This run uses the IHP SG13G2 PDK with a modified .lib file. The gates' delay, capacitance and power values were changed, so the results differ from those of the original IHP SG13G2. The other PDK files (.lef, .gds, wire RC) are unchanged.

`src/rtl/stack_unit_pkg.sv`:
```
// -----------------------------------------------------------------------------
// stack_unit_pkg
// Shared definitions for the parameter/return stack engine:
//   - FSM state encoding
//   - register-file indices of the pointer registers
//   - default stack bases and depth
//   - the latched-operation record carried from IDLE through WB
// -----------------------------------------------------------------------------
package stack_unit_pkg;

  typedef enum logic [1:0] {
    ST_IDLE = 2'd0,
    ST_MEM  = 2'd1,
    ST_WB   = 2'd2
  } state_e;

  typedef enum logic [3:0] {
    REG_PC  = 4'd0,
    REG_PSP = 4'd1,
    REG_RSP = 4'd2,
    REG_IOR = 4'd15
  } reg_idx_e;

  localparam logic [15:0] DEF_PSP_BASE = 16'd192;
  localparam logic [15:0] DEF_RSP_BASE = 16'd224;
  localparam logic [15:0] DEF_DEPTH    = 16'd32;

  // Everything about one push/pop that must survive after the request cycle.
  typedef struct packed {
    logic        stack;   // 0 = parameter stack, 1 = return stack
    logic        push;    // 1 = push, 0 = pop
    logic [15:0] addr;    // memory address of the access
    logic [15:0] new_sp;  // pointer value committed in WB
    logic [15:0] data;    // push value
  } op_t;

  // Register-file slot holding the pointer of the selected stack.
  function automatic reg_idx_e sp_reg(input logic stack);
    return stack ? REG_RSP : REG_PSP;
  endfunction

endpackage

```
`src/rtl/stack_unit.sv`:
```
// -----------------------------------------------------------------------------
// stack_unit
// Push/pop engine for the CPU parameter and return stacks. One operation per
// request: latch the request, perform one data-memory access over a req/ack
// handshake, then write the updated stack pointer back to the register file.
// Stacks grow upward; all pointer arithmetic is 16-bit modulo.
//
// Configuration macro: STACK_CHECK_EN
//   defined   - overflow/underflow requests are rejected in IDLE and reported
//               with a one-cycle o_DONE + o_ERR pulse (no memory access, no
//               pointer write)
//   undefined - no bounds checks, o_ERR stays 0, pointers wrap
//
// Ports:
//   c_CLOCK / c_RESET         clock, asynchronous active-high reset
//   i_REQ, i_STACK, i_PUSH    operation request (sampled in IDLE only)
//   i_DATA                    push value
//   i_PSP, i_RSP              current pointers from the register file
//   o_BUSY, o_DONE, o_ERR     status; o_DONE/o_ERR are one-cycle pulses
//   o_Q                       last popped value
//   o_MREQ, o_MWE, o_MADDR,
//   o_MDATA, i_MACK, i_MDATA  data-memory handshake
//   o_WADDR, o_WDATA, o_WRITE register-file write port for the new pointer
// -----------------------------------------------------------------------------
module stack_unit
  import stack_unit_pkg::*;
#(
  parameter logic [15:0] PSP_BASE = DEF_PSP_BASE,
  parameter logic [15:0] RSP_BASE = DEF_RSP_BASE,
  parameter logic [15:0] DEPTH    = DEF_DEPTH
) (
  input  logic        c_CLOCK,
  input  logic        c_RESET,
  input  logic        i_REQ,
  input  logic        i_STACK,
  input  logic        i_PUSH,
  input  logic [15:0] i_DATA,
  input  logic [15:0] i_PSP,
  input  logic [15:0] i_RSP,
  output logic        o_BUSY,
  output logic        o_DONE,
  output logic        o_ERR,
  output logic [15:0] o_Q,
  output logic        o_MREQ,
  output logic        o_MWE,
  output logic [15:0] o_MADDR,
  output logic [15:0] o_MDATA,
  input  logic        i_MACK,
  input  logic [15:0] i_MDATA,
  output logic [3:0]  o_WADDR,
  output logic [15:0] o_WDATA,
  output logic        o_WRITE
);

  state_e      state_q, state_d;
  op_t         op_q, op_d;
  logic [15:0] q_q, q_d;
  logic        err_q, err_d;   // high for the single cycle after a rejection

  logic [15:0] sp_sel;
  op_t         req_op;
  logic        reject;

  // Operation decoded from the request inputs; only captured in IDLE.
  always_comb begin
    sp_sel        = i_STACK ? i_RSP : i_PSP;
    req_op.stack  = i_STACK;
    req_op.push   = i_PUSH;
    req_op.data   = i_DATA;
    req_op.addr   = i_PUSH ? sp_sel : sp_sel - 16'd1;
    req_op.new_sp = i_PUSH ? sp_sel + 16'd1 : sp_sel - 16'd1;
  end

`ifdef STACK_CHECK_EN
  logic [15:0] base_sel;
  logic [15:0] limit_sel;

  assign base_sel  = i_STACK ? RSP_BASE : PSP_BASE;
  assign limit_sel = base_sel + DEPTH;
  // Push into a full stack or pop from an empty one.
  assign reject    = i_PUSH ? (sp_sel >= limit_sel) : (sp_sel <= base_sel);
`else
  logic unused_cfg;

  assign reject     = 1'b0;
  assign unused_cfg = ^{PSP_BASE, RSP_BASE, DEPTH};
`endif

  // Next-state logic.
  always_comb begin
    // NOTE: every variable gets a default before the case so no path leaves
    // one unassigned; otherwise synthesis infers a latch to hold it.
    state_d = state_q;
    op_d    = op_q;
    q_d     = q_q;
    err_d   = 1'b0;

    case (state_q)
      ST_IDLE: begin
        // err_q marks the busy cycle after a rejection: requests are ignored.
        if (i_REQ && !err_q) begin
          if (reject) begin
            err_d = 1'b1;
          end else begin
            op_d    = req_op;
            state_d = ST_MEM;
          end
        end
      end
      ST_MEM: begin
        if (i_MACK) begin
          if (!op_q.push) begin
            q_d = i_MDATA;
          end
          state_d = ST_WB;
        end
      end
      ST_WB: begin
        state_d = ST_IDLE;
      end
      default: begin
        state_d = ST_IDLE;
      end
    endcase
  end

  // State and datapath registers.
  always_ff @(posedge c_CLOCK or posedge c_RESET) begin
    if (c_RESET) begin
      state_q <= ST_IDLE;
      op_q    <= '0;
      q_q     <= 16'd0;
      err_q   <= 1'b0;
    end else begin
      // NOTE: non-blocking assignments here so every register updates from
      // pre-edge values, regardless of statement order.
      state_q <= state_d;
      op_q    <= op_d;
      q_q     <= q_d;
      err_q   <= err_d;
    end
  end

  // Outputs are decoded from registers only, so reset clears them at once.
  assign o_BUSY  = (state_q != ST_IDLE) || err_q;
  assign o_DONE  = (state_q == ST_WB) || err_q;
  assign o_ERR   = err_q;
  assign o_Q     = q_q;

  assign o_MREQ  = (state_q == ST_MEM);
  assign o_MWE   = o_MREQ && op_q.push;
  assign o_MADDR = op_q.addr;
  assign o_MDATA = op_q.data;

  assign o_WRITE = (state_q == ST_WB);
  assign o_WADDR = o_WRITE ? sp_reg(op_q.stack) : 4'd0;
  assign o_WDATA = o_WRITE ? op_q.new_sp : 16'd0;

endmodule

```
`config.mk`:
```
export PLATFORM = ihp-sg13g2
export DESIGN_NAME = stack_unit
export DESIGN_NICKNAME = d
export VERILOG_FILES = /design/src/rtl/stack_unit_pkg.sv /design/src/rtl/stack_unit.sv
export SDC_FILE = /design/constraint.sdc
export NUM_CORES = 1
export LEC_CHECK = 0
export BUFFER_PORTS_ARGS = -buffer_cell sg13g2_buf_4
export CORE_MARGIN = 20
export CORE_UTILIZATION = 56
export DETAILED_ROUTE_END_ITERATION = 12
export LIB_FILES = /design/modified/sg13g2_stdcell_typ_1p20V_25C.lib
export PLACE_DENSITY = 0.93
export SYNTH_ARGS = -nofsm -noshare
export SYNTH_HDL_FRONTEND = slang
export SYNTH_SLANG_ARGS = --single-unit
```
`constraint.sdc`:
```
create_clock -name c_CLOCK -period 5.9 [get_ports c_CLOCK]
set_input_delay 0.885 -clock c_CLOCK [delete_from_list [all_inputs] [get_ports c_CLOCK]]
set_output_delay 0.885 -clock c_CLOCK [all_outputs]
set_load 0.02 [all_outputs]
```
`ihp-sg13g2_excerpts/config.mk`:
```
# Excerpt of ihp-sg13g2/config.mk
# The design's config.mk overrides what is set with ?=.
export DONT_USE_CELLS += \
sg13g2_lgcp_1 \
sg13g2_sighold \
sg13g2_slgcp_1 \
sg13g2_dfrbp_2
export IO_PLACER_V ?= Metal2
export IO_PLACER_H ?= Metal3
export CORE_MARGIN ?= 17.5
export PLACE_DENSITY ?= 0.65
export MIN_ROUTING_LAYER    ?= Metal2
export MAX_ROUTING_LAYER    ?= Metal5
```
`ihp-sg13g2_excerpts/tech.lef`:
```
# Excerpt of ihp-sg13g2/lef/sg13g2_tech.lef
LAYER Metal1
  TYPE ROUTING ;
  DIRECTION HORIZONTAL ;
  PITCH 0.42 ;
  WIDTH 0.16 ;
END Metal1
LAYER Metal2
  TYPE ROUTING ;
  DIRECTION VERTICAL ;
  PITCH 0.48 ;
  WIDTH 0.20 ;
END Metal2
LAYER Metal3
  TYPE ROUTING ;
  DIRECTION HORIZONTAL ;
  PITCH 0.42 ;
  WIDTH 0.20 ;
END Metal3
LAYER Metal4
  TYPE ROUTING ;
  DIRECTION VERTICAL ;
  PITCH 0.48 ;
  WIDTH 0.20 ;
END Metal4
LAYER Metal5
  TYPE ROUTING ;
  DIRECTION HORIZONTAL ;
  PITCH 0.42 ;
  WIDTH 0.20 ;
END Metal5
# Excerpt of ihp-sg13g2/lef/sg13g2_stdcell.lef
SITE CoreSite
  CLASS CORE ;
  SIZE 0.48 BY 3.78 ;
END CoreSite
```
`ihp-sg13g2_excerpts/setRC.tcl`:
```
# Excerpt of ihp-sg13g2/setRC.tcl
# kohm/um and pF/um, for estimates until the routed wires are extracted.
set_layer_rc -layer Metal2 -resistance 2.53519E-03 -capacitance 1.69121E-04
set_layer_rc -layer Metal3 -resistance 1.54329E-03 -capacitance 1.82832E-04
set_layer_rc -layer Metal4 -resistance 6.31424E-04 -capacitance 1.66454E-04
set_layer_rc -layer Metal5 -resistance 6.84051E-04 -capacitance 8.57431E-05
set_wire_rc -signal -resistance 2.07259E-03 -capacitance 1.73072E-04
set_wire_rc -clock -resistance 2.48603E-03 -capacitance 1.44812E-04
```
`ihp-sg13g2_excerpts/modified/cells.lib`:
```
/* Modified .lib (not the original IHP SG13G2 values) */
/* Excerpt of the modified library that the flow read. Cells: for some kinds of gate, the type with
   the most total area after synthesis (run 1). It also covers part of the worst setup path after
   layout (run 1). Some of that path's arcs have their delay table, with only the index points near
   the path's slews and loads. Where several tables fit an arc's edges, the slowest sets its delay;
   tables that set no delay on this path are left out. Further tables are examples, with their first
   few index points only. Everything else is left out. */
/* /design/modified/sg13g2_stdcell_typ_1p20V_25C.lib (modified) */
library (sg13g2_stdcell_typ_1p20V_25C) {
  delay_model : table_lookup;
  capacitive_load_unit (1,pf);
  leakage_power_unit : "1pW";
  time_unit : "1ns";
  voltage_unit : "1V";
  input_threshold_pct_fall : 50;
  input_threshold_pct_rise : 50;
  nom_voltage : 1.2;
  output_threshold_pct_fall : 50;
  output_threshold_pct_rise : 50;
  slew_lower_threshold_pct_fall : 20;
  slew_lower_threshold_pct_rise : 20;
  slew_upper_threshold_pct_fall : 80;
  slew_upper_threshold_pct_rise : 80;
  power_lut_template (POWER_7x7ds1) {
    variable_1 : input_transition_time;
    variable_2 : total_output_net_capacitance;
  }
  lu_table_template (TIMING_DELAY_7x7ds1) {
    variable_1 : input_net_transition;
    variable_2 : total_output_net_capacitance;
  }
  power_lut_template (passive_POWER_7x1ds1) {
    variable_1 : input_transition_time;
  }
  cell (sg13g2_a21o_1) {
    area : 12.7008;
    cell_leakage_power : 99.7265;
    pin (X) {
      direction : "output";
      function : "((A1*A2)+B1)";
      max_capacitance : 0.3;
    }
    pin (A1) {
      direction : "input";
      capacitance : 0.00203818;
    }
    pin (A2) {
      direction : "input";
      capacitance : 0.00210551;
    }
    pin (B1) {
      direction : "input";
      capacitance : 0.00197372;
    }
  }
  cell (sg13g2_a22oi_1) {
    area : 10.8486;
    pin (Y) {
      direction : "output";
      function : "!((A1*A2)+(B1*B2))";
      max_capacitance : 0.3;
      timing () {
        related_pin : "A1";
        timing_sense : negative_unate;
        timing_type : combinational;
        when : "(A2 * B1)";
        cell_fall (TIMING_DELAY_7x7ds1) {
          index_1 ("0.0966, 0.174, 0.3294");
          index_2 ("0.001, 0.0234");
          values ( \
            "0.119455, 0.285283", \
            "0.151453, 0.344017", \
            "0.196507, 0.437743" \
          );
        }
      }
    }
    pin (A1) {
      direction : "input";
      capacitance : 0.00232771;
    }
    pin (A2) {
      direction : "input";
      capacitance : 0.00232177;
    }
    pin (B1) {
      direction : "input";
      capacitance : 0.0022784;
    }
    pin (B2) {
      direction : "input";
      capacitance : 0.00226154;
    }
  }
  cell (sg13g2_and2_1) {
    area : 9.072;
    cell_leakage_power : 127.977;
    pin (X) {
      direction : "output";
      function : "(A*B)";
      max_capacitance : 0.3;
    }
    pin (A) {
      direction : "input";
      capacitance : 0.00195777;
    }
    pin (B) {
      direction : "input";
      capacitance : 0.00195281;
    }
  }
  cell (sg13g2_and4_1) {
    area : 14.5152;
    pin (X) {
      direction : "output";
      function : "(A*B*C*D)";
      max_capacitance : 0.3;
      timing () {
        related_pin : "A";
        timing_sense : positive_unate;
        timing_type : combinational;
        cell_rise (TIMING_DELAY_7x7ds1) {
          index_1 ("0.174, 0.3294");
          index_2 ("0.001, 0.0234, 0.039");
          values ( \
            "0.144845, 0.21749, 0.256869", \
            "0.17674, 0.251117, 0.290695" \
          );
        }
      }
    }
    pin (A) {
      direction : "input";
      capacitance : 0.00182472;
    }
    pin (B) {
      direction : "input";
      capacitance : 0.00192176;
    }
    pin (C) {
      direction : "input";
      capacitance : 0.00191822;
    }
    pin (D) {
      direction : "input";
      capacitance : 0.00192435;
    }
  }
  cell (sg13g2_buf_1) {
    area : 7.2576;
    cell_leakage_power : 71.7061;
    pin (X) {
      direction : "output";
      function : "A";
      max_capacitance : 0.3;
      timing () {
        related_pin : "A";
        timing_sense : positive_unate;
        timing_type : combinational;
        cell_rise (TIMING_DELAY_7x7ds1) {
          index_1 ("0.0186, 0.0966, 0.174, 0.3294");
          index_2 ("0.0234, 0.039, 0.0648");
          values ( \
            "0.110702, 0.152535, 0.221586", \
            "0.143259, 0.18516, 0.254102", \
            "0.163948, 0.205769, 0.274828", \
            "0.194596, 0.236339, 0.305085" \
          );
        }
      }
      internal_power () {
        related_pin : "A";
        rise_power (POWER_7x7ds1) {
          index_1 ("0.0186, 0.0966");
          index_2 ("0.001, 0.0234");
          values ( \
            "0.00988595, 0.0105952", \
            "0.00941648, 0.00999786" \
          );
        }
      }
    }
    pin (A) {
      direction : "input";
      capacitance : 0.00181071;
    }
  }
  cell (sg13g2_buf_4) {
    area : 14.5152;
    pin (X) {
      direction : "output";
      function : "A";
      max_capacitance : 1.2;
      timing () {
        related_pin : "A";
        timing_sense : positive_unate;
        timing_type : combinational;
        cell_rise (TIMING_DELAY_7x7ds1) {
          index_1 ("0.0186, 0.0966");
          index_2 ("0.001, 0.0936");
          values ( \
            "0.0680282, 0.140613", \
            "0.10806, 0.18178" \
          );
        }
      }
    }
    pin (A) {
      direction : "input";
      capacitance : 0.00296172;
    }
  }
  cell (sg13g2_dfrbpq_1) {
    area : 48.9888;
    cell_leakage_power : 255.258;
    pin (Q) {
      direction : "output";
      function : "IQ";
      max_capacitance : 0.3;
      timing () {
        related_pin : "CLK";
        timing_sense : non_unate;
        timing_type : rising_edge;
        cell_rise (TIMING_DELAY_7x7ds1) {
          index_1 ("0.0186, 0.0966, 0.174");
          index_2 ("0.001, 0.0234, 0.039");
          values ( \
            "0.221963, 0.31461, 0.376118", \
            "0.275314, 0.368777, 0.43045", \
            "0.311764, 0.405055, 0.466713" \
          );
        }
      }
    }
    pin (CLK) {
      direction : "input";
      capacitance : 0.00246502;
      internal_power () {
        rise_power (passive_POWER_7x1ds1) {
          index_1 ("0.0186, 0.0966");
          values ( \
            "0.0226459, 0.021854" \
          );
        }
      }
    }
    pin (D) {
      direction : "input";
      capacitance : 0.00126346;
    }
    pin (RESET_B) {
      direction : "input";
      capacitance : 0.00452713;
    }
    ff (IQ,IQN) {
      clear : "RESET_B'";
      clocked_on : "CLK";
      next_state : "D";
    }
  }
  cell (sg13g2_inv_1) {
    area : 5.4432;
    cell_leakage_power : 47.2524;
    pin (Y) {
      direction : "output";
      function : "!(A)";
      max_capacitance : 0.3;
      timing () {
        related_pin : "A";
        timing_sense : negative_unate;
        timing_type : combinational;
        cell_rise (TIMING_DELAY_7x7ds1) {
          index_1 ("0.0186, 0.0966, 0.174");
          index_2 ("0.001, 0.0234, 0.039");
          values ( \
            "0.0281736, 0.116309, 0.175548", \
            "0.0545718, 0.174509, 0.236109", \
            "0.0677592, 0.220611, 0.289395" \
          );
        }
      }
    }
    pin (A) {
      direction : "input";
      capacitance : 0.00298215;
    }
  }
  cell (sg13g2_mux2_1) {
    area : 18.144;
    cell_leakage_power : 113.316;
    pin (X) {
      direction : "output";
      function : "(!S*A0)+(S*A1)";
      max_capacitance : 0.3;
      timing () {
        related_pin : "A0";
        timing_sense : positive_unate;
        timing_type : combinational;
        cell_rise (TIMING_DELAY_7x7ds1) {
          index_1 ("0.0186, 0.0966");
          index_2 ("0.001, 0.0234, 0.039");
          values ( \
            "0.109645, 0.207655, 0.269261", \
            "0.158932, 0.257404, 0.319144" \
          );
        }
      }
      internal_power () {
        related_pin : "S";
        rise_power (POWER_7x7ds1) {
          index_1 ("0.0186, 0.0966");
          index_2 ("0.001, 0.0234");
          values ( \
            "0.00971214, 0.0101194", \
            "0.00961441, 0.010001" \
          );
        }
      }
    }
    pin (A0) {
      direction : "input";
      capacitance : 0.00255811;
    }
    pin (A1) {
      direction : "input";
      capacitance : 0.00265384;
    }
    pin (S) {
      direction : "input";
      capacitance : 0.00464629;
    }
  }
  cell (sg13g2_nand2_1) {
    area : 7.2576;
    cell_leakage_power : 73.9335;
    pin (Y) {
      direction : "output";
      function : "!(A*B)";
      max_capacitance : 0.3;
      timing () {
        related_pin : "A";
        timing_sense : negative_unate;
        timing_type : combinational;
        cell_rise (TIMING_DELAY_7x7ds1) {
          index_1 ("0.0186, 0.0966, 0.174");
          index_2 ("0.001, 0.0234, 0.039");
          values ( \
            "0.0243083, 0.0929405, 0.139203", \
            "0.046765, 0.138579, 0.186491", \
            "0.0579719, 0.17474, 0.228374" \
          );
        }
      }
    }
    pin (A) {
      direction : "input";
      capacitance : 0.0026262;
    }
    pin (B) {
      direction : "input";
      capacitance : 0.00271009;
    }
  }
  cell (sg13g2_nor2_1) {
    area : 7.2576;
    cell_leakage_power : 46.4372;
    pin (Y) {
      direction : "output";
      function : "!(A+B)";
      max_capacitance : 0.3;
    }
    pin (A) {
      direction : "input";
      capacitance : 0.00218929;
    }
    pin (B) {
      direction : "input";
      capacitance : 0.00210172;
    }
  }
  cell (sg13g2_nor2b_1) {
    area : 9.072;
    pin (Y) {
      direction : "output";
      function : "!(A+!B_N)";
      max_capacitance : 0.3;
      timing () {
        related_pin : "B_N";
        timing_sense : positive_unate;
        timing_type : combinational;
        cell_rise (TIMING_DELAY_7x7ds1) {
          index_1 ("0.0966, 0.174, 0.3294");
          index_2 ("0.001, 0.0234");
          values ( \
            "0.128623, 0.289122", \
            "0.154927, 0.315646", \
            "0.192345, 0.354035" \
          );
        }
      }
    }
    pin (A) {
      direction : "input";
      capacitance : 0.00210491;
    }
    pin (B_N) {
      direction : "input";
      capacitance : 0.00163147;
    }
  }
  cell (sg13g2_o21ai_1) {
    area : 9.072;
    cell_leakage_power : 91.1808;
    pin (Y) {
      direction : "output";
      function : "!((A1+A2)*B1)";
      max_capacitance : 0.3;
      timing () {
        related_pin : "A2";
        timing_sense : negative_unate;
        timing_type : combinational;
        cell_rise (TIMING_DELAY_7x7ds1) {
          index_1 ("0.0186, 0.0966");
          index_2 ("0.001, 0.0234");
          values ( \
            "0.0877257, 0.324546", \
            "0.131846, 0.377988" \
          );
        }
      }
    }
    pin (A1) {
      direction : "input";
      capacitance : 0.00273096;
    }
    pin (A2) {
      direction : "input";
      capacitance : 0.00270589;
    }
    pin (B1) {
      direction : "input";
      capacitance : 0.0025998;
    }
  }
  cell (sg13g2_or2_1) {
    area : 9.072;
    cell_leakage_power : 93.0649;
    pin (X) {
      direction : "output";
      function : "(A+B)";
      max_capacitance : 0.3;
      timing () {
        related_pin : "A";
        timing_sense : positive_unate;
        timing_type : combinational;
        cell_rise (TIMING_DELAY_7x7ds1) {
          index_1 ("0.0186, 0.0966, 0.174");
          index_2 ("0.001, 0.0234, 0.039");
          values ( \
            "0.0512937, 0.11133, 0.150854", \
            "0.0851127, 0.145625, 0.185198", \
            "0.106922, 0.168226, 0.207761" \
          );
        }
      }
    }
    pin (A) {
      direction : "input";
      capacitance : 0.00261688;
    }
    pin (B) {
      direction : "input";
      capacitance : 0.00243495;
    }
  }
  cell (sg13g2_tielo) {
    area : 7.2576;
    cell_leakage_power : 31.2379;
    pin (L_LO) {
      direction : "output";
      function : "0";
    }
  }
  cell (sg13g2_xnor2_1) {
    area : 14.5152;
    cell_leakage_power : 136.337;
    pin (Y) {
      direction : "output";
      function : "!(A^B)";
      max_capacitance : 0.3;
    }
    pin (A) {
      direction : "input";
      capacitance : 0.00562179;
    }
    pin (B) {
      direction : "input";
      capacitance : 0.00508831;
    }
  }
  cell (sg13g2_xor2_1) {
    area : 14.5152;
    pin (X) {
      direction : "output";
      function : "(A^B)";
      max_capacitance : 0.3;
      timing () {
        related_pin : "B";
        timing_sense : positive_unate;
        timing_type : combinational;
        when : "!A";
        cell_fall (TIMING_DELAY_7x7ds1) {
          index_1 ("0.0966, 0.174");
          index_2 ("0.001, 0.0234");
          values ( \
            "0.107691, 0.167553", \
            "0.128096, 0.189464" \
          );
        }
      }
    }
    pin (A) {
      direction : "input";
      capacitance : 0.00574527;
    }
    pin (B) {
      direction : "input";
      capacitance : 0.00513561;
    }
  }
}
```
(results with the modified .lib)
# The excerpt's cells in the synthesized netlist (run 1)
# synth_cell_usage
cell_type,count,total_area_um2
dfrbpq_1,68,3331.2
mux2_1,42,762.0
buf_1,49,355.6
o21ai_1,33,299.4
nand2_1,35,254.0
and2_1,25,226.8
xnor2_1,14,203.2
xor2_1,10,145.2
nor2_1,13,94.3
a21o_1,7,88.9
nor2b_1,8,72.6
buf_4,4,58.1
and4_1,3,43.5
a22oi_1,4,43.4
inv_1,6,32.7
or2_1,3,27.2
tielo,1,7.3
other types (19),56,816.5
total,381,6861.9

# Cell delays on the worst setup path of the routed design (run 1)
# Extracted parasitics: loads include the wires, and delays are computed at the effective capacitance, not at the whole load.
# layout_path_start
kind,input-to-reg
input_arrival_ns,0.8850
# layout_path_arcs
cell_type,arc,edge_in_out,input_wire_delay_ns,input_transition_ns,fanout,load_pF,cell_delay_ns,out_arrival_ns
buf_4,A->X,rise->rise,0.0000,0.0001,2,0.0052,0.0618,0.9468
buf_1,A->X,rise->rise,0.0000,0.0213,8,0.0293,0.1274,1.0743
buf_1,A->X,rise->rise,0.0002,0.1201,8,0.0333,0.1758,1.2503
nor2b_1,B_N->Y,rise->rise,0.0005,0.1359,2,0.0080,0.1923,1.4431
a21o_1,A1->X,rise->rise,0.0001,0.1005,7,0.0323,0.3354,1.7786
and4_1,A->X,rise->rise,0.0002,0.2185,4,0.0182,0.2098,1.9887
buf_1,A->X,rise->rise,0.0004,0.0853,8,0.0332,0.1645,2.1536
a22oi_1,A1->Y,rise->fall,0.0005,0.1354,1,0.0060,0.1756,2.3296
xor2_1,B->X,fall->fall,0.0001,0.1733,1,0.0038,0.1355,2.4652
o21ai_1,A2->Y,fall->rise,0.0000,0.0659,1,0.0021,0.1266,2.5919
# layout_capture
arrival_ns,2.5919
required_time_ns,5.9959
slack_ns,3.4040

(results with the modified .lib)
==> results.md, run 1 <==
Yosys:
- The unique cell type count in the Yosys netlist is 36.
- The post-synthesis sequential element count is 68.
- The number of warnings issued by yosys is 1.
- Summing the sequential cell areas from Yosys gives 48.5% of the chip area.
- In the synthesized netlist the dominant register cell turns out to be dfrbpq_1.
- The library cell occupying the most area in the post-synthesis netlist is dfrbpq_1.
- The count of mapped cells out of synthesis is roughly 380.
- Yosys attributes the largest share of cell area to dfrbpq_1 (49%), mux2_1 (11%), buf_1 (5.2%).
- The share of synthesized area in the top cell type comes to 48.5%.
- The total standard cell area after synthesis is 6860 µm².
- The average instance area after synthesis is about 18 µm².

Worst setup path:
- The required arrival time at the worst endpoint is approximately 6 ns.
- The kind of end point of the critical path is a flip-flop.
- The data arrival time of the critical path is 2.59 ns.
- The setup path with the least slack is of type primary input to flip-flop.
- The biggest fanout along the worst timing path is 8.
- The worst setup path is launched from a primary input.

Final layout:
- The number of fill cells in the layout is approximately 470.
- The final antenna diode count is 0.
- Of the cells placed in the final design, the portion with a size suffix greater than 1 is between 30% and 40%.
- The signed area change from the synthesized netlist to the final layout is 31.4%.
- For this run, the post-layout net count is 587.

Timing:
- The max-fanout violation count is 1.
- The final-report setup violation count is 0.
- Adding up every negative setup slack in the final design gives 0 ns.
- The setup skew after layout is 0.00285 ns.
- Dividing the final minimum period by the clock period gives 42.3%.
- The count of final max-slew check failures came to 0.
- At the pin with the least slew margin, the transition time is just over 0.4 ns.
- Setup repair after global routing left no endpoint under its margin.
- The final critical path time including I/O delays and setup is 2.50 ns.
- The number of endpoints with negative hold slack in the final report came to 0.
- The relative slew slack is between 80% and 90%.
- The achievable clock frequency is 401 MHz.

Die:
- The die covers 22700 µm².
- After floorplanning, the core was sized to cover 11700 µm².
- The height of the chip is around 150 µm.
- The design received a total of 0 well taps at floorplan.
- During I/O placement, the number of pins put on the boundary was 144.
- The floorplan has 28 rows.
- Once the floorplan was initialized, standard cells occupied between 50 and 60% of the core.
- The die is 151 µm wide.

Status:
- The flow ran to the end, but the final reports show violations.
- The final reports fail on fanout limit.

Min path:
- The tightest min-delay check is of the flip-flop to flip-flop type.

Routing:
- The routed layout has 3101 vias.
- In the detailed route, the total length drawn on Metal3 is 7460 µm.
- The initial DRC count is 201.
- The sum of routed wire segments on Metal2 is around 7700 µm.
- Before antenna repair, the detailed router went through 4 iterations.
- For this block, the routed nets add up to 15400 µm of wire.
- The detailed router used layers up to and including Metal4.
- Using the TritonRoute via totals, the vias-per-cell ratio works out to 5.88.
- The number of routed nets with antenna violations is 0.
- The routed wire length per instance is 29.3 µm.
- The wire length on Metal4 is roughly 300 µm.
- The remaining design rule violation count is 0.

Place:
- After legalization and detailed placement, the total HPWL measured between 10000 and 15000 µm.
- The placer congestion estimate is ~0.56.
- The number of I/O port buffers is 140.

Global routing:
- The total overflow reported by the global router is 0.
- The first global-routing pass estimated roughly 23000 µm of wire.
- The largest net degree at the start of global routing is 17.
- Global routing used roughly a tenth of the available tracks.
- The initial antenna violation count is 0.
- The number of global-route vias before repair is 3321.

Clocking:
- Clock tree synthesis found a total of around 70 sinks.
- The clock reaches the later pin of the worst-skew pair after 0.29 ns.
- Once the clock tree was built, the resizer swapped 0 gates to a different size.
- Buffers added to address setup during post-CTS repair amount to 0.
- Clock-pin slew was measured on the worst setup and hold paths at 0.03 ns.
- CTS built an H-tree with a depth of 4.
- The clock tree from TritonCTS is done.
- Buffers inserted to repair hold after CTS numbered 0.
- The clock tree buffer depth is 2.
- Counting the buffers created by CTS gives 17.
- The root buffer selected by CTS is buf_4.

Power and ir drop:
- The design draws 0.00308 W.
- Dividing total power by cell area gives a power density of ~340 nW/µm².
- Across the VDD grid, the largest voltage drop is roughly 6 mV.
- For this design the static power due to leakage is 146 nW.

Flow run:
- The reported max-cap violation count is 0.
==> per-layer routing <==
| metal | up-vias | global-route usage, % |
|---|---|---|
| Metal5 | - | 0 |
| Metal2 | 1446 | 22.2 |
| Metal4 | 0 | 0.268 |
| Metal3 | 65 | 15.6 |
| Metal1 | 1590 | - |
==> metrics by stage <==
step	utilization [%]	instances	hold slack (ns)	area (µm²)	setup slack (ns)
2_1_floorplan	-	383	0.363	6880	3.17
3_3_place_gp	73.3	498	0.378	8560	3.28
3_5_place_dp	73.3	498	0.385	8560	3.17
4_1_cts	77.2	527	0.396	9020	3.47
5_1_grt	77.2	527	0.406	9020	3.27
6_report	77.2	527	0.393	9020	3.40
==> synthesized netlist by cell type, types with 2 or more instances <==
library cell  number
nor2b_1            8
a22oi_1            4
nand3b_1           3
buf_1             49
nor4_2             2
or2_1              3
inv_1              6
dfrbpq_1          68
and2_1            25
a21o_1             7
mux2_1            42
nand3_1            8
buf_4              4
a21oi_1            7
o21ai_1           33
xnor2_1           14
nand2_2            2
mux2_2             8
buf_16             3
nand2_1           35
nor2_1            13
nor2b_2            2
nand2b_1           2
xor2_1            10
and4_1             3
nand4_1            9
nor3_1             2
==> flip-flops by register name, indices dropped and copies added, names as in the netlist <==
register / flops
o_MADDR: 16
o_Q: 16
state_q: 2
op_q: 18
o_MDATA: 16
==> layout by cell type, fill, tap and decap left out, types with 10 or more instances in the layout <==
master	instances
xor2_1	10
buf_4	141
inv_1	18
and2_1	25
mux2_1	42
o21ai_1	33
xnor2_1	14
nand2_1	35
nor2_1	13
dfrbpq_1	68
buf_1	33
buf_8	16
==> logic make-up (layout without fill, tap and decap cells) <==
kind of cell    Yosys count  in the layout  share of synthesized area [%]
compound gates           53             53                           7.64
xor+xnor                 24             24                           5.08
buf+inv                  64            208                           9.04
flops                    68             68                           48.5
mux                      50             50                           13.4
other cells               1              3                          0.106
simple gates            121            121                           16.2
==> layout make-up <==
class	count	area [µm²]	area share, %
Clock inverter	12	65.3	0.724
Tie cell	3	21.8	0.241
Sequential cell	68	3330	36.9
Clock buffer	17	392	4.35
Multi-Input combinational cell	248	2900	32.2
Inverter	6	32.7	0.362
Timing Repair Buffer	173	2270	25.2
==> report_power, final <==
| part | total (W) | switching, W | internal (W) |
|---|---|---|---|
| combinational | 0.000701 | 0.000257 | 0.000444 |
| sequential | 0.00191 | 0.0000683 | 0.00184 |
| clock | 0.000475 | 0.000117 | 0.000358 |
| total | 0.00308 | 0.000442 | 0.00264 |
==> final timing paths <==
check / from / end / slack [ns] / depth (start not counted)
min: op_q[21]$_DFFE_PP0P_ / op_q[21]$_DFFE_PP0P_ / 0.39 / 2
min in group asynchronous: c_RESET / o_Q[14]$_DFFE_PP0P_ / 1.00 / 2
min reg2reg: op_q[21]$_DFFE_PP0P_ / op_q[21]$_DFFE_PP0P_ / 0.39 / 2
max: i_STACK / op_q[27]$_DFFE_PP0P_ / 3.40 / 10
max in group asynchronous: c_RESET / o_MADDR[6]$_DFFE_PP0P_ / 4.05 / 6
max reg2reg: state_q[0]$_DFFE_PP0P_ / o_Q[14]$_DFFE_PP0P_ / 4.06 / 6
==> critical path, stage by stage <==
cell     delay (ns)
buf_4          0.06
buf_1          0.13
buf_1          0.18
nor2b_1        0.19
a21o_1         0.34
and4_1         0.21
buf_1          0.16
a22oi_1        0.18
xor2_1         0.14
o21ai_1        0.13
No activity file was read; power rests on OpenSTA's default activity.
==> run 2, diff against run 1 <==
Settings changed: CORE_UTILIZATION 56 to 47, PLACE_DENSITY 0.93 to 0.84.
Clock period 5.9 ns to 2.2 ns, I/O delays scaled along.
(results with the modified .lib)
==> results.md, run 2 (synthesis gave the netlist of run 1 again) <==
Timing:
- Of the available clock period, the critical path in the final layout requires 78.3%.
- The setup skew after layout is 0.00262 ns (-0.000231 ns).
- Setup repair after global routing left no endpoint under its margin.
- The max-fanout violation count was 1 (unchanged).
- The accumulated negative setup slack is 0 ns (unchanged).
- The final-report setup violation count is 0 (unchanged).
- The number of endpoints with negative hold slack in the final report is 0 (unchanged).
- The achievable clock frequency is 580 MHz.
- The slew at the pin closest to its max-slew limit is 0.426 ns (+0.0230 ns).
- The relative slew slack came to 83.0% (-0.92 points).
- The count of final max-slew check failures is 0 (unchanged).
- Counting I/O delays and the setup requirement, the final critical path takes 1.72 ns.

Routing:
- The wire length on Metal3 is 7540 µm (+1.2%).
- The number of vias per cell came to 5.68 (-3.4%).
- The number of optimization iterations in the first detailed-route pass is 4 (unchanged).
- The wire length on Metal4 came to 102 µm (-66%).
- The remaining design rule violation count is 0 (unchanged).
- The final routed wirelength across all metal layers is 14900 µm (-3.1%).
- The routed wire length per instance was 28.0 µm (-4.4%).
- The number of routed nets with antenna violations is 0 (unchanged).
- The count of vias placed by the detailed router was 3034 (-2.2%).
- The initial DRC count came to 139 (-31%).
- The sum of routed wire segments on Metal2 is 7300 µm (-4.7%).

Global routing:
- The largest net degree at the start of global routing is 17 (unchanged).
- The total overflow reported by the global router is 0 (unchanged).
- The number of global-route vias before repair is 3248 (-2.2%).
- The overall fraction of global-route tracks in use is 7.88% (-1.5 points).
- The initial antenna violation count is 0 (unchanged).
- The global-route wire length before repair was 22900 µm (-0.28%).

Power and ir drop:
- The highest ir drop seen on vdd is 13.8 mV (+130%).
- The part of the power in the clock network is 15.4% (about the same).
- The net switching power of the design came to 0.00116 W (+160%).
- The combinational cell fraction of total power is 22.7% (about the same).
- The internal power of the cells is 0.00709 W (+170%).
- The standby leakage power was 225 nW (+54%).
- The power density over the cells is 909 nW/µm² (+170%).
- The sequential cell fraction of total power is 61.9% (about the same).
- The net switching fraction of the power came to 14.1% (-0.29 points).

Flow run:
- The reported max-cap violation count is 0 (unchanged).

Die:
- The top-level I/O count is 144 (unchanged).
- The starting density of the core was 48.6% (-10 points).
- The floorplan row count is 31 (+11%).
- The number of tap cells added at floorplan came to 0 (unchanged).
- The height of the chip came to 161 µm (+6.7%).
- The area of the die was 25900 µm² (+14%).
- The floorplan die width is 161 µm (+6.7%).
- The placeable core region was 14100 µm² (+21%).

Final layout:
- Compared with the post-synthesis result, the final layout area differs by 32.2%.
- In the layout the commonest cells are buf_4 (141), dfrbpq_1 (68), mux2_1 (42).
- The number of flip-flops under the largest register name is 18 (unchanged).
- The most common cell after layout, fill and taps aside is buf_4.
- The utilization after layout is 64.2% (-13 points).
- Ranked by flip-flop count, first place goes to op_q.
- The final antenna diode count is 0 (unchanged).
- The fraction of layout instances using a drive strength above 1 was 32.6% (-0.24 points).
- The net count of the finished layout is 594 (+1.2%).

Place:
- The total half-perimeter wirelength after legalization and detailed placement is 12500 µm (about the same).
- The placer congestion estimate came to 0.587 (+4.3%).
- The number of I/O port buffers is 140 (unchanged).

Min path:
- The classification of the worst-slack hold path is primary input to flip-flop.

Worst setup path:
- The required arrival time at the worst endpoint was 2.28 ns (-3.72 ns).
- STA classifies the critical path startpoint as a primary input.
- The internal reg-to-reg setup slack was 0.73 ns (-3.33 ns).
- The biggest fanout along the worst timing path is 8 (unchanged).
- The worst setup path is captured at a flip-flop.
- The data arrival time of the critical path is 1.81 ns (-0.78 ns).
- The critical path class is primary input to flip-flop.

Clocking:
- The total CTS buffers is 17 (unchanged).
- The maximum level of the CTS H-tree was 4 (unchanged).
- The root buffer selected by CTS is buf_4.
- The number of clock sinks seen by CTS is 68 (unchanged).
- The post-cts gate resize count came to 0 (unchanged).
- The quantity of hold-fixing buffers added after cts was 0 (unchanged).
- The count of buffers added by post-CTS timing repair for setup is 0 (unchanged).
- The clock tree buffer depth is 2 (unchanged).
- The insertion delay of the later-clocked pin in the worst-skew pair is 0.28 ns (about the same).
- The clock tree from TritonCTS is done.
- The clock-pin slew on the worst setup and hold paths is 0.03 ns (about the same).

Status:
- The checks that failed: fanout limit.
- The run finished, with violations left.
-- run 2: cell types whose count changed in the layout (fill, tap and decap cells not counted) --
cell   before  now
buf_1      33   39
buf_2       0    1
-- run 2: final timing paths --
path                                             start  depth (start not counted)                 endpoint
min in group asynchronous                      c_RESET                          2  o_MDATA[12]$_DFFE_PP0P_
worst max-delay path                           i_STACK                          8     op_q[27]$_DFFE_PP0P_
worst max register to register  state_q[0]$_DFFE_PP0P_                          5       o_Q[3]$_DFFE_PP0P_
worst min-delay path                            i_MACK                          2   state_q[1]$_DFFE_PP0P_
worst min register to register    op_q[24]$_DFFE_PP0P_                          2     op_q[24]$_DFFE_PP0P_
max in group asynchronous                      c_RESET                          5   o_MADDR[1]$_DFFE_PP0P_
-- run 2: critical path, cell delays in order --
cell and delay [ns]:
buf_4 0.08, buf_1 0.13, and2_1 0.12, a22oi_1 0.16, nor4_2 0.42, a22oi_1 0.27, xor2_1 0.15, o21ai_1 0.15
-- run 2: metal layers --
layer,share of wire [%],global-route usage (%)
Metal2,49,18.1
Metal3,50,13.9
Metal4,0.68,0
Metal5,0,0
-- run 2: area by class of cell --
class / instances / area (µm²)
fillers: 683 / 5050
flip-flops and latches: 68 / 3330
multi-input cells: 248 / 2900
repair buffers: 180 / 2320
clock buffers: 17 / 392
clock inverters: 12 / 65.3
inverters: 6 / 32.7
tie cells: 3 / 21.8
-- run 2: power by group through the flow --
| stage | combinational, W | clock [W] | sequential (W) |
|---|---|---|---|
| after floorplan | 0.000902 | 0 | 0.00516 |
| after global placement | 0.00187 | 0 | 0.00512 |
| after detailed placement | 0.00188 | 0 | 0.00514 |
| after CTS | 0.00190 | 0.00128 | 0.00511 |
| after global routing | 0.00198 | 0.00134 | 0.00515 |
| final | 0.00187 | 0.00127 | 0.00511 |
-- run 2: through the flow --
stage / instances / hold WS, ns / instance area (µm²) / total power [W] / worst slack (ns)
4_1_cts: 534 / 0.191 / 9070 / 0.00829 / 0.481
3_5_place_dp: 505 / 0.385 / 8610 / 0.00702 / 0.216
6_report: 534 / 0.201 / 9070 / 0.00825 / 0.476
5_1_grt: 534 / 0.177 / 9070 / 0.00846 / 0.337
3_3_place_gp: 505 / 0.381 / 8610 / 0.00698 / 0.341
2_1_floorplan: 383 / 0.363 / 6880 / 0.00606 / 0.0253
==> run 3, diff against run 2 <==
Settings changed: CORE_UTILIZATION 47 to 52, PLACE_DENSITY 0.84 to 0.88.
Clock period 2.2 ns to 1.6 ns, I/O delays scaled along.
(results with the modified .lib)
==> results.md, run 3 (synthesis gave the netlist of run 1 again) <==
Status:
- The run finished, with violations left.
- The checks that failed: fanout limit.

Timing:
- The max-fanout violation count is 1 (unchanged).
- The count of final max-slew check failures is 0 (unchanged).
- The accumulated negative setup slack is 0 ns (unchanged).
- Setup repair after global routing left no endpoint under its margin.
- The period utilization is ~94%.
- Timing would allow up to 666 MHz.
- The final-layout worst hold slack is 0.120 ns (-0.0814 ns).
- The slew at the pin closest to its max-slew limit is 0.229 ns (-0.197 ns).
- The setup skew after layout is 0.00214 ns (-0.000484 ns).
- The final critical path time including I/O delays and setup is around 1.5 ns.
- The relative slew slack was 90.9% (+7.9 points).
- The final-report setup violation count is 0 (unchanged).
- The number of endpoints with negative hold slack in the final report is 0 (unchanged).

Die:
- The floorplan row count is 29 (-6.5%).
- The floorplan die width was 155 µm (-3.7%).
- The area of the die is 24000 µm² (-7.3%).
- The number of tap cells added at floorplan was 0 (unchanged).
- The starting density of the core came to 54.8% (+6.2 points).
- The top-level I/O count is 144 (unchanged).
- The height of the chip is 155 µm (-3.7%).
- The placeable core region is 12500 µm² (-11%).

Clocking:
- The total CTS buffers came to 17 (unchanged).
- The quantity of hold-fixing buffers added after cts was 0 (unchanged).
- The number of clock sinks seen by CTS is 68 (unchanged).
- The clock-pin slew on the worst setup and hold paths was 0.03 ns (about the same).
- The post-cts gate resize count was 0 (unchanged).
- The count of buffers added by post-CTS timing repair for setup is 0 (unchanged).
- The maximum level of the CTS H-tree is 4 (unchanged).
- The insertion delay of the later-clocked pin in the worst-skew pair was 0.29 ns (about the same).
- The clock tree buffer depth was 2 (unchanged).
- CTS placed an instance of buf_4 at the clock tree root.
- TritonCTS built the clock tree.

Final layout:
- The area occupied by multi-input gates came to 2910 µm² (+0.19%).
- The signed area change from the synthesized netlist to the final layout is 35.3%.
- In the layout the commonest cells are buf_4 (141), dfrbpq_1 (68), buf_1 (61).
- The number of fill cells in the layout is 528 (-23%).
- The register with the highest flop count is op_q.
- The fraction of layout instances using a drive strength above 1 is 32.4% (-0.14 points).
- The final antenna diode count is 0 (unchanged).
- The net count of the finished layout was 621 (+4.5%).
- The number of flip-flops under the largest register name came to 18 (unchanged).
- The register area is 3330 µm² (unchanged).
- The most common cell after layout, fill and taps aside is buf_4.
- The post-route cell area is 9280 µm² (+2.3%).

Global routing:
- The Metal4 usage in global routing is 0% (unchanged).
- The total overflow reported by the global router is 0 (unchanged).
- The number of global-route vias before repair is 3402 (+4.7%).
- The largest net degree at the start of global routing is 17 (unchanged).
- The global routing stage identified its most utilized layer as Metal2.
- The global-route Metal3 utilization is 14.3% (+0.43 points).
- The global routing usage on Metal2 is 23.1% (+5.0 points).
- The initial antenna violation count was 0 (unchanged).
- The overall fraction of global-route tracks in use came to 9.10% (+1.2 points).
- The global-route wire length before repair came to 24200 µm (+5.7%).

Routing:
- The final routed wirelength across all metal layers is 15800 µm (+5.8%).
- The initial DRC count is 213 (+53%).
- The number of optimization iterations in the first detailed-route pass is 4 (unchanged).
- The remaining design rule violation count is 0 (unchanged).
- The routed wire length per instance is 28.2 µm (+0.75%).
- The count of vias placed by the detailed router is 3129 (+3.1%).
- The number of vias per cell came to 5.58 (-1.8%).
- The number of routed nets with antenna violations is 0 (unchanged).

Power and ir drop:
- The total power consumption of the routed design is 0.0114 W (+39%).
- The standby leakage power is 166 nW (-26%).
- The power density over the cells was 1230 nW/µm² (+35%).
- The highest ir drop seen on vdd is 14.0 mV (+1.3%).

Min path:
- The min-delay analysis places its worst path in the category primary input to flip-flop.

Flow run:
- The reported max-cap violation count came to 0 (unchanged).

Worst setup path:
- The launching element type of the critical path is a primary input.
- The critical path class is primary input to flip-flop.
- The data arrival time of the critical path came to 1.58 ns (-0.23 ns).
- The biggest fanout along the worst timing path is 8 (unchanged).
- The worst setup path is captured at a flip-flop.
- The required arrival time at the worst endpoint is 1.68 ns (-0.60 ns).

Place:
- The area after detailed placement is 8820 µm² (+2.4%).
- The number of I/O port buffers is 140 (unchanged).
- The placer congestion estimate is 0.569 (-3.0%).
- The total half-perimeter wirelength after legalization and detailed placement is 12900 µm (+2.6%).
## run 3: final timing paths
check / start / endpoint / cells after the start / slack, ns
min in group asynchronous: c_RESET / op_q[25]$_DFFE_PP0P_ / 2 / 0.25
worst max register to register: state_q[1]$_DFFE_PP0P_ / op_q[25]$_DFFE_PP0P_ / 7 / 0.14
worst max-delay path: i_STACK / o_MADDR[13]$_DFFE_PP0P_ / 10 / 0.1
max in group asynchronous: c_RESET / o_MADDR[13]$_DFFE_PP0P_ / 4 / 0.86
worst min register to register: op_q[27]$_DFFE_PP0P_ / op_q[27]$_DFFE_PP0P_ / 2 / 0.39
worst min-delay path: i_MACK / state_q[1]$_DFFE_PP0P_ / 2 / 0.12
## run 3: where the power goes
| group | total, W | switching [W] | internal (W) |
|---|---|---|---|
| Sequential | 0.00704 | 0.000256 | 0.00678 |
| Clock | 0.00176 | 0.000439 | 0.00132 |
| Combinational | 0.00263 | 0.000953 | 0.00168 |
| Total | 0.0114 | 0.00165 | 0.00978 |
## run 3: cell type report
cell class              instances  area share [%]
clock inverters                12           0.704
multi-input cells             248            31.3
inverters                       6           0.371
clock buffers                  17            4.22
tie cells                       3           0.235
repair buffers                207            27.2
flip-flops and latches         68            35.9
## run 3: per-stage QoR
step	util, %	instances	setup WS, ns
CTS	74.1	561	0.0488
global placement	70.4	531	0.00266
global route	74.1	561	0.0180
finish	74.1	561	0.0980
floorplan	-	383	0.0368
detailed placement	70.4	532	-0.196
## run 3: critical path, cell delays in order
cell and delay [ns]:
buf_4 0.07, buf_2 0.07, buf_1 0.12, buf_1 0.08, nor3_1 0.15, a21o_1 0.16, and4_2 0.21, nand3_1 0.19
xor2_1 0.14, o21ai_1 0.14
## run 3: routing by layer
metal / share of wire, % / routed length [µm]
Metal2: 53 / 8450
Metal3: 46 / 7240
Metal4: 0.79 / 125
Metal5: 0 / 0
